--- config.mk ---
export PLATFORM = asap7
export DESIGN_NAME = sram_arbiter
export DESIGN_NICKNAME = d
export VERILOG_FILES = /design/src/rtl/sram_arbiter.sv
export SDC_FILE = /design/constraint.sdc
export NUM_CORES = 1
export LEC_CHECK = 0
export ABC_AREA = 1
export ABC_CLOCK_PERIOD_IN_PS = 363
export BUFFER_PORTS_ARGS = -buffer_cell BUFx2_ASAP7_75t_R
export CORE_MARGIN = 0.5
export CORE_UTILIZATION = 53
export CORNER = BC
export CTS_BUF_LIST = BUFx8_ASAP7_75t_R
export CTS_CLUSTER_DIAMETER = 8
export DETAILED_ROUTE_END_ITERATION = 7
export HOLD_SLACK_MARGIN = 15.0
export PLACE_DENSITY = 0.86
export SETUP_SLACK_MARGIN = 20.0
export SYNTH_ARGS = -nofsm -noshare
export SYNTH_HDL_FRONTEND = slang
export SYNTH_SLANG_ARGS = --single-unit
--- constraint.sdc ---
# times in ps, capacitances in fF
create_clock -name clk -period 363 [get_ports clk]
set_input_delay 0 -clock clk [delete_from_list [all_inputs] [get_ports clk]]
set_output_delay 0 -clock clk [all_outputs]
set_load 10 [all_outputs]
--- src/rtl/sram_arbiter.sv ---
// Two-port round-robin arbiter in front of a single-port synchronous SRAM.
// Each transaction gets a one-cycle grant; reads return data two cycles after the grant.
module sram_arbiter #(
    parameter int WIDTH = 32,
    parameter int AW    = 8
) (
    input  logic             clk,
    input  logic             res,
    input  logic             req0,
    input  logic             req1,
    input  logic             we0,
    input  logic             we1,
    input  logic [AW-1:0]    addr0,
    input  logic [AW-1:0]    addr1,
    input  logic [WIDTH-1:0] wdata0,
    input  logic [WIDTH-1:0] wdata1,
    output logic             gnt0,
    output logic             gnt1,
    output logic             rvalid0,
    output logic             rvalid1,
    output logic [WIDTH-1:0] rdata0,
    output logic [WIDTH-1:0] rdata1,
    output logic             busy,
    output logic             sram_we,
    output logic [AW-1:0]    sram_addr,
    output logic [WIDTH-1:0] sram_din,
    input  logic [WIDTH-1:0] sram_dout
);

    typedef enum logic [1:0] {
        IDLE   = 2'd0,
        ACCESS = 2'd1,
        RDATA  = 2'd2
    } state_t;

    state_t             state_q, state_d;
    logic               lp_q, lp_d;
    logic               gnt0_q, gnt0_d;
    logic               gnt1_q, gnt1_d;
    logic               rvalid0_q, rvalid0_d;
    logic               rvalid1_q, rvalid1_d;
    logic [WIDTH-1:0]   rdata0_q, rdata0_d;
    logic [WIDTH-1:0]   rdata1_q, rdata1_d;
    logic               busy_q, busy_d;
    logic               sram_we_q, sram_we_d;
    logic [AW-1:0]      sram_addr_q, sram_addr_d;
    logic [WIDTH-1:0]   sram_din_q, sram_din_d;
    logic               sel;

    // lp doubles as the owner of the in-flight transaction, since it is set on selection.
    always_comb begin
        state_d     = state_q;
        lp_d        = lp_q;
        gnt0_d      = 1'b0;
        gnt1_d      = 1'b0;
        rvalid0_d   = 1'b0;
        rvalid1_d   = 1'b0;
        rdata0_d    = rdata0_q;
        rdata1_d    = rdata1_q;
        sram_we_d   = 1'b0;
        sram_addr_d = sram_addr_q;
        sram_din_d  = sram_din_q;
        sel         = lp_q;

        case (state_q)
            IDLE: begin
                if (req0 || req1) begin
                    if (req0 && req1) begin
                        sel = ~lp_q;
                    end else begin
                        sel = req1;
                    end
                    state_d     = ACCESS;
                    lp_d        = sel;
                    gnt0_d      = ~sel;
                    gnt1_d      = sel;
                    sram_we_d   = sel ? we1 : we0;
                    sram_addr_d = sel ? addr1 : addr0;
                    sram_din_d  = sel ? wdata1 : wdata0;
                end
            end
            ACCESS: begin
                state_d = sram_we_q ? IDLE : RDATA;
            end
            RDATA: begin
                state_d = IDLE;
                if (lp_q) begin
                    rvalid1_d = 1'b1;
                    rdata1_d  = sram_dout;
                end else begin
                    rvalid0_d = 1'b1;
                    rdata0_d  = sram_dout;
                end
            end
            default: begin
                state_d = IDLE;
            end
        endcase

        busy_d = (state_d != IDLE);
    end

    always_ff @(posedge clk or posedge res) begin
        if (res) begin
            state_q     <= IDLE;
            lp_q        <= 1'b1;
            gnt0_q      <= 1'b0;
            gnt1_q      <= 1'b0;
            rvalid0_q   <= 1'b0;
            rvalid1_q   <= 1'b0;
            rdata0_q    <= '0;
            rdata1_q    <= '0;
            busy_q      <= 1'b0;
            sram_we_q   <= 1'b0;
            sram_addr_q <= '0;
            sram_din_q  <= '0;
        end else begin
            state_q     <= state_d;
            lp_q        <= lp_d;
            gnt0_q      <= gnt0_d;
            gnt1_q      <= gnt1_d;
            rvalid0_q   <= rvalid0_d;
            rvalid1_q   <= rvalid1_d;
            rdata0_q    <= rdata0_d;
            rdata1_q    <= rdata1_d;
            busy_q      <= busy_d;
            sram_we_q   <= sram_we_d;
            sram_addr_q <= sram_addr_d;
            sram_din_q  <= sram_din_d;
        end
    end

    assign gnt0      = gnt0_q;
    assign gnt1      = gnt1_q;
    assign rvalid0   = rvalid0_q;
    assign rvalid1   = rvalid1_q;
    assign rdata0    = rdata0_q;
    assign rdata1    = rdata1_q;
    assign busy      = busy_q;
    assign sram_we   = sram_we_q;
    assign sram_addr = sram_addr_q;
    assign sram_din  = sram_din_q;

endmodule

==> results of run 1 <==
logic make-up (layout without fill, tap and decap cells):
kind of cell    after synthesis  in the layout  synth area share [%]
compound gates              147            147                  18.8
other cells                   1            113                0.0535
flops                       113            113                  52.4
buf+inv                     186            848                  11.8
simple gates                158            158                  17.0
flip-flops by register name, indices dropped and copies added, names as in the netlist:
register	flops
busy	1
gnt1	1
rvalid1	1
lp_q	1
sram_addr	8
gnt0	1
state_q	2
rdata1	32
sram_din	32
rdata0	32
sram_we	1
rvalid0	1
cell usage after synthesis, drive strengths merged:
library cell / number
BUF: 30
DFFASRHQN: 113
AOI211: 1
OR2: 1
NAND2: 47
NOR2: 108
INV: 156
AND3: 1
TIEHI: 1
OAI21: 80
AOI21: 2
AO21: 64
AND2: 1
worst max-delay path: stages, from the launching register on:
cell	delay (ps)
DFFASRHQNx1	58
OAI21x1	14
INVx2	64
OAI21x1	17
BUFx2	21
OAI21x1	9
BUFx2	14
BUFx2	13
worst paths after layout:
kind,cells past startpoint,slack [ps],end
setup reg to reg,7,114,sram_din[11]
hold reg to reg,1,45,state_q[1]
hold / removal,7,14,rdata1[8]
max in group asynchronous,7,286,sram_din[30]
min in group asynchronous,7,29,sram_din[31]
setup / recovery,7,114,sram_din[11]
layout by cell type (no fill, tap or decap), types with 2 or more instances in the layout:
| cell | instances |
|---|---|
| BUFx6f | 4 |
| INVx1 | 156 |
| BUFx3 | 3 |
| NAND2x1 | 45 |
| AO21x1 | 64 |
| DFFASRHQNx1 | 113 |
| AOI21x1 | 2 |
| OAI21x1 | 80 |
| INVx2 | 4 |
| INVx3 | 8 |
| BUFx8 | 19 |
| BUFx2 | 653 |
| NAND2x2 | 2 |
| TIEHIx1 | 113 |
| NOR2x1 | 107 |
metal layers:
metal	GRT usage, %	share of wire [%]	wire, um
M7	0	0	0
M6	0	0	0
M5	4.43	5.6	170
M4	5.64	16	481
M3	31.3	53	1620
M2	30.1	25	766
timing repair:
action / CTS / global route
resized for setup: 0 / 0
hold buffers: 211 / 215
endpoints found under the hold margin: 141 / 163
metrics by stage:
stage	total power (W)	hold slack (ps)	setup slack (ps)
floorplan	0.00252	2.95	68.3
global placement	0.00288	15.6	156
detailed placement	0.00289	15.7	151
CTS	0.00351	-20.4	139
global route	0.00388	13.9	109
finish	0.00381	14.2	114
area by class of cell:
| type | count | area [um2] | area share [%] |
|---|---|---|---|
| repair buffers | 660 | 48.4 | 34.8 |
| flip-flops and latches | 113 | 42.8 | 30.8 |
| multi-input cells | 305 | 29.3 | 21.1 |
| inverters | 156 | 6.88 | 4.94 |
| tie cells | 113 | 4.94 | 3.55 |
| clock buffers | 19 | 3.32 | 2.39 |
| well taps | 90 | 2.62 | 1.88 |
| clock inverters | 13 | 0.860 | 0.618 |
where the power goes:
part	switching [W]	total [W]	internal, W
Clock	0.000204	0.000454	0.000250
Sequential	0.0000941	0.000911	0.000817
Combinational	0.00162	0.00245	0.000822
==> results_dict.tcl, run 1 <==
set metrics [dict create \
    status "finished clean" \
    gp_congestion 0.570 \
    peakVddDrop_mv 7.12 \
    clk_pin_slew_ps 12 \
    drc 0 \
    cap_violations 0 \
    critPathLaunchType "flip-flop" \
    syn_inst 605 \
    finalSetupTns_ps 0 \
    cp_max_fo 39 \
    first_pass_iters 4 \
    rr_startpoint "lp_q" \
    fin_util_pct 92.7 \
    cp.arrival_ps 282 \
    setup_viol 0 \
    synth_area_per_cell_um2 0.135 \
    synthDistinctLibCells 19 \
    grt_pass1_vias 7364 \
    netlist_area_um2 81.8 \
    yosysSeqAreaShare_pct 52.4 \
    cts_num_sinks 113 \
    dieArea_um2 180 \
    hp-start "sram_dout[8]" \
    pin_count 228 \
    numPlacedInstances 1011 \
    cts_buffers 17 \
    final_cell_area_um2 139 \
    synth_area_leaders "DFFASRHQNx1, NOR2x1, OAI21x1" \
    synth_top_area_share_pct 52.4 \
    hold_violations 0 \
    leakage_nw 64.6 \
    gr-total-overflow 0 \
    detail_route.wl_per_cell_um 2.07 \
    final_net_count 1484 \
    skew_ps 2.16 \
    post_layout_nonfiller_instances 1469 \
    num_vias 9140 \
    drt_iter0_markers 194 \
    yosysTopAreaCell "DFFASRHQNx1" \
    relSlewSlack_pct 43.9 \
    row_count 45 \
    die_w_um 13.4 \
    clk_latency_ps 47 \
    cts_setup_buffers 0 \
    coreArea_um2 150 \
    p_per_area_nw_per_um2 27400 \
    path_class "flip-flop to flip-flop" \
    die_y_um 13.4 \
    layout-drive-gt1-share_pct 50.5 \
    htreeDepth 4 \
    n_antenna_cell 0 \
    cts_root_buf "BUFx8" \
    hold_class "input pin to flip-flop" \
    cts_tree "done" \
    viasPerCell 6.22 \
    area_delta_synth_final_pct 70.3 \
    n_fill_cell 431 \
    rsz0062_at_grt "false" \
    end_kind "flip-flop" \
    synth_warnings 1 \
    ant_nets 0 \
    drv_slew 0 \
    io_buffers 227 \
    startpoint "lp_q" \
    dp_hpwl_um 1230 \
    fmax_ghz 4.02 \
    finalCriticalPeriod_ps 249 \
    wirelength_um 3040 \
    grt_max_degree 52 \
    clockBufferDepth 2 \
    initial_utilization_pct 54.4 \
    grt_pass1_wl_um 3360 \
    track_usage_pct 14.6 \
    fin_crit_sh_pct 68.5 \
    dpl-instance-area_um2 104 \
    worstPathRequired_ps 396 \
    synth_seq_cells 113 \
    tightest_slew_ps 180 \
]
Power figures use the tool's default switching activity.
==> run 2, diff against run 1 <==
- ABC_AREA: 1 -> 0
- ABC_CLOCK_PERIOD_IN_PS: 363 -> 230
- CORE_UTILIZATION: 53 -> 51
- PLACE_DENSITY: 0.86 -> 0.85
- clock period: 363 -> 230 ps (I/O delays scaled with it)
==> run 2 against run 1 <==
Net effect:
- die area shrank 9.2%
- final area fell by 10%
- worst setup slack worse by 110 ps
- combinational power rose by 36%
- clock-buffer cell count is 1 higher
- register-to-register slack worse by 110 ps
- clock skew up 4.7 ps
- flip-flop and latch count is the same
- synthesized cell count down 28%
- critical path depth shrank 2
- first-iteration DRC count up 2.1%
- area after synthesis fell by 13%
==> results_dict.tcl, run 2 <==
set metrics [dict create \
    r2r_setup_slack_ps 8 \
    cts_tree "done" \
    pin_count 228 \
    fin_util_pct 92.1 \
    p_per_area_nw_per_um2 43500 \
    drv_slew 0 \
    skew_ps 6.86 \
    multi_input_area_um2 20.4 \
    netlist_area_um2 70.8 \
    cts_root_buf "BUFx8" \
    relSlewSlack_pct 61.0 \
    viasPerCell 6.54 \
    finalSetupTns_ps 0 \
    reg2reg_to "sram_addr[0]" \
    cts_buffers 17 \
    tightest_slew_ps 125 \
    wirelength_um 2800 \
    holdWs_ps 3.66 \
    rr_startpoint "lp_q" \
    initial_utilization_pct 52.1 \
    peakVddDrop_mv 18.8 \
    cp_max_fo 42 \
    io_buffers 227 \
    cts_hold_buf 175 \
    track_usage_pct 14.9 \
    status "finished clean" \
    num_vias 8223 \
    n_fill_cell 343 \
    worstPathRequired_ps 263 \
    synthDistinctLibCells 20 \
    n_antenna_cell 0 \
    layout_common_cells "BUFx2, INVx1, DFFASRHQNx1, TIEHIx1" \
    final_cell_area_um2 125 \
    area_delta_synth_final_pct 76.8 \
    synth_area_leaders "DFFASRHQNx1, AO222x2, OA21x2" \
    holdPathEnd "sram_din[7]" \
    critPathLaunchType "flip-flop" \
    htreeDepth 4 \
    synth_top_area_share_pct 60.5 \
    drc 0 \
    coreArea_um2 136 \
    final_net_count 1282 \
    hold_class "input pin to flip-flop" \
    whs_path_depth 5 \
    hold_violations 0 \
    grt_max_degree 43 \
    cp.arrival_ps 254 \
    synthTopCellsByCount "INVx1, DFFASRHQNx1, OA21x2, OR2x2, AO222x2" \
    gp_congestion 0.570 \
    path_class "flip-flop to flip-flop" \
    clk_pin_slew_ps 11 \
    first_pass_iters 4 \
    gr-total-overflow 0 \
    hp-start "wdata1[7]" \
    finalCriticalPeriod_ps 222 \
    rsz0062_at_grt "false" \
    end_kind "flip-flop" \
    synth.most_common_cell "INVx1" \
    yosysTopAreaCell "DFFASRHQNx1" \
    fin_crit_sh_pct 96.4 \
    clockBufferDepth 2 \
    syn_inst 438 \
    fmax_ghz 4.51 \
    async_reset_ff_share_pct 100 \
    synth_seq_cells 113 \
    dieArea_um2 163 \
    dpl-instance-area_um2 93.4 \
    cts_num_sinks 113 \
    cts_setup_buffers 0 \
    ant_nets 0 \
    layout_commonest_cell "BUFx2" \
    cap_violations 0 \
    clk_latency_ps 51 \
    reg2reg_depth 5 \
    yosysSeqAreaShare_pct 60.5 \
    setup_viol 0 \
    top_usage_layer "M3" \
    synth_flop_cell "DFFASRHQNx1" \
    register_area_um2 42.8 \
    detail_route.wl_per_cell_um 2.23 \
    leakage_nw 63.9 \
    cts_resized 0 \
    row_count 43 \
    grt_pass1_wl_um 3070 \
    drt_iter0_markers 198 \
    total_power_w 0.00545 \
    grtUsagem3_pct 31.6 \
    die_y_um 12.8 \
    layout-drive-gt1-share_pct 69.9 \
    synth_area_per_cell_um2 0.162 \
    m2_usage_pct 29.8 \
    grt_pass1_vias 6540 \
    dp_hpwl_um 1150 \
    grtUsagem4_pct 6.34 \
    die_w_um 12.8 \
    synth_warnings 1 \
]
run 2: cell count changes after synthesis, moves of 4 or more:
cell,change
OA21x2,+65
BUFx3,-7
OR2x2,+64
NAND2x1,-47
AO21x1,-63
NOR2x1,-106
INVx1,-39
OAI21x1,-79
BUFx2,+4
AO222x2,+40
run 2: kinds of logic after synthesis:
logic type | synth area share, %
other cells | 0.0617
compound gates | 19.9
buf+inv | 10.6
flops | 60.5
simple gates | 8.97
run 2: layer usage:
metal	vias to the layer above	wire length [um]
M2	4173	702
M5	2	143
M1	2748	-
M4	182	511
M3	1118	1450
M7	-	0
M6	0	0
run 2: how the worst max path moves through the flow:
stage,from,to,depth (start not counted)
CTS,state_q[0],rdata1[24],7
detailed placement,lp_q,sram_din[19],4
global placement,lp_q,sram_din[26],4
global route,lp_q,sram_din[6],6
finish,lp_q,sram_addr[0],5
floorplan,state_q[1],sram_addr[0],5
run 2: final cells by class:
cell class / instances / area share [%]
clock buffer: 20 / 2.79
clock inverter: 7 / 0.256
inverter: 118 / 4.17
multi-input combinational: 181 / 16.3
sequential: 113 / 34.2
tap: 86 / 2.00
tie: 113 / 3.95
timing repair buffer: 620 / 36.3
run 2: stage by stage:
step / setup slack [ps] / std cells
after global routing: 10.5 / 1258
final: 8.38 / 1258
after floorplan: 72.8 / 550
after CTS: 37.2 / 1048
after global placement: 54.7 / 846
after detailed placement: 50.4 / 846
run 2: power by group:
group	switching [W]	internal, W
sequential	0.000152	0.00130
combinational	0.00212	0.00120
clock	0.000278	0.000398
total	0.00255	0.00290
run 2: worst max-delay path, stage by stage, from the launching register on:
cell and delay [ps]:
DFFASRHQNx1 47, INVx2 13, AOI21x1 16, AND2x2 56, AO222x2 38, BUFx2 15
==> run 3, diff against run 2 <==
- ABC_CLOCK_PERIOD_IN_PS: 230 -> 185
- CORE_UTILIZATION: 51 -> 46
- GPL_TIMING_DRIVEN: unset -> 0
- PLACE_DENSITY: 0.85 -> 0.82
- clock period: 230 -> 185 ps (I/O delays scaled with it)
==> run 3 against run 2 <==
Net effect:
- the run now ends with hold timing unresolved
- global-route usage fell by 1.0 points
- combinational power rose by 20%
- worst setup slack improved by 1.5 ps
==> results_dict.tcl, run 3 (synthesis gave the netlist of run 2 again) <==
set metrics [dict create \
    status "finished, violations left" \
    violations "hold timing" \
    n_antenna_cell 0 \
    coreArea_um2 150 \
    peakVddDrop_mv 11.5 \
    cap_violations 0 \
    cp.arrival_ps 216 \
    ant_nets 0 \
    first_pass_iters 6 \
    num_vias 8291 \
    skew_ps 2.50 \
    finalSetupTns_ps 0 \
    track_usage_pct 13.9 \
    die_w_um 13.4 \
    dp_hpwl_um 1240 \
    cts_buffers 17 \
    area_delta_synth_final_pct 83.0 \
    hold_violations 30 \
    post_layout_nonfiller_instances 1300 \
    pin_count 228 \
    cts_tree "done" \
    n_fill_cell 445 \
    detail_route.wl_per_cell_um 2.14 \
    drc 0 \
    max_stage_delay_ps 51 \
    grt_pass1_wl_um 3140 \
    layout_commonest_cell "BUFx2" \
    cp_max_fo 10 \
    layout_common_cells "BUFx2, INVx1, DFFASRHQNx1, TIEHIx1" \
    drt_iter0_markers 258 \
    drv_slew 0 \
    final_net_count 1317 \
    wirelength_um 2780 \
    clockBufferDepth 2 \
    crit_chain "AND2x4 -> BUFx3 -> OAI21x1 -> BUFx2 -> AO222x2" \
    multi_input_area_um2 20.5 \
    initial_utilization_pct 47.2 \
    p_per_area_nw_per_um2 51400 \
    row_count 45 \
    cts_root_buf "BUFx8" \
    io_buffers 227 \
    die_y_um 13.4 \
    viasPerCell 6.38 \
    layout-drive-gt1-share_pct 71.2 \
    htreeDepth 4 \
    fmax_ghz 5.71 \
    rsz0062_at_grt "true" \
    setup_viol 0 \
    path_class "flip-flop to flip-flop" \
    numPlacedInstances 869 \
    gp_congestion 0.583 \
    critical-path-slowest-cell "DFFASRHQNx1" \
    setup_ws_ps 9.88 \
    dieArea_um2 180 \
    end_kind "flip-flop" \
    tightest_slew_ps 93.5 \
    pre_cts_slack_ps 13.7 \
    relSlewSlack_pct 70.8 \
    worstPathRequired_ps 226 \
    fin_crit_sh_pct 94.7 \
    leakage_nw 66.4 \
    grt_pass1_vias 6713 \
    clk_latency_ps 46 \
    grt_max_degree 44 \
    holdWs_ps -6.97 \
    register_area_um2 42.8 \
    critPathLaunchType "flip-flop" \
    gr-total-overflow 0 \
    total_power_w 0.00666 \
    cts_num_sinks 113 \
    clk_pin_slew_ps 11 \
    finalCriticalPeriod_ps 175 \
    hold_class "input pin to flip-flop" \
]
## run 3: area by class of cell
type | count | area share (%)
Timing Repair Buffer | 630 | 35.9
Sequential cell | 113 | 33.0
Multi-Input combinational cell | 181 | 15.8
Inverter | 118 | 4.05
Tie cell | 113 | 3.81
Clock buffer | 21 | 2.83
Buffer | 25 | 2.20
Tap cell | 90 | 2.02
Clock inverter | 9 | 0.394
## run 3: power breakdown
group | internal, W | switching, W
Clock | 0.000524 | 0.000363
Sequential | 0.00161 | 0.000179
Combinational | 0.00140 | 0.00258
Total | 0.00354 | 0.00312
## run 3: worst paths after layout
path,from,endpoint,slack (ps),cells after the start
worst min register to register,sram_we,state_q[1],49,1
worst min-delay path,wdata0[12],sram_din[12],-7,4
max in group asynchronous,res,rdata0[9],110,7
worst max-delay path,state_q[1],sram_din[9],10,5
min in group asynchronous,res,rdata1[9],27,7
worst max register to register,state_q[1],sram_din[9],10,5
## run 3: timing repair
item                                    CTS  global route
hold buffers                            181           217
pin swaps                                 0             2
gates cloned                              0             1
setup buffers                             1             1
hold endpoints to repair                137            70
gates resized for setup                   7             9
endpoints found under the setup margin   89            89
## run 3: stage by stage
step,area (um2),util (%)
6_report,130,86.3
5_1_grt,130,86.3
4_1_cts,113,75.5
3_5_place_dp,95.6,63.6
3_3_place_gp,94.9,63.2
2_1_floorplan,75.8,-
## run 3: worst max-delay path: cells and delay by family (launching register included)
kind / cells / cell delay, ps
simple gates: 1 / 21
compound gates: 2 / 52
buf+inv: 2 / 42
flops: 1 / 51
## run 3: layer usage
metal	share of wire, %	track usage (%)	wire, um
M2	27	27.5	752
M3	51	29.5	1410
M4	18	6.05	490
M5	4.6	4.96	128
M6	0	0	0
M7	0	0	0
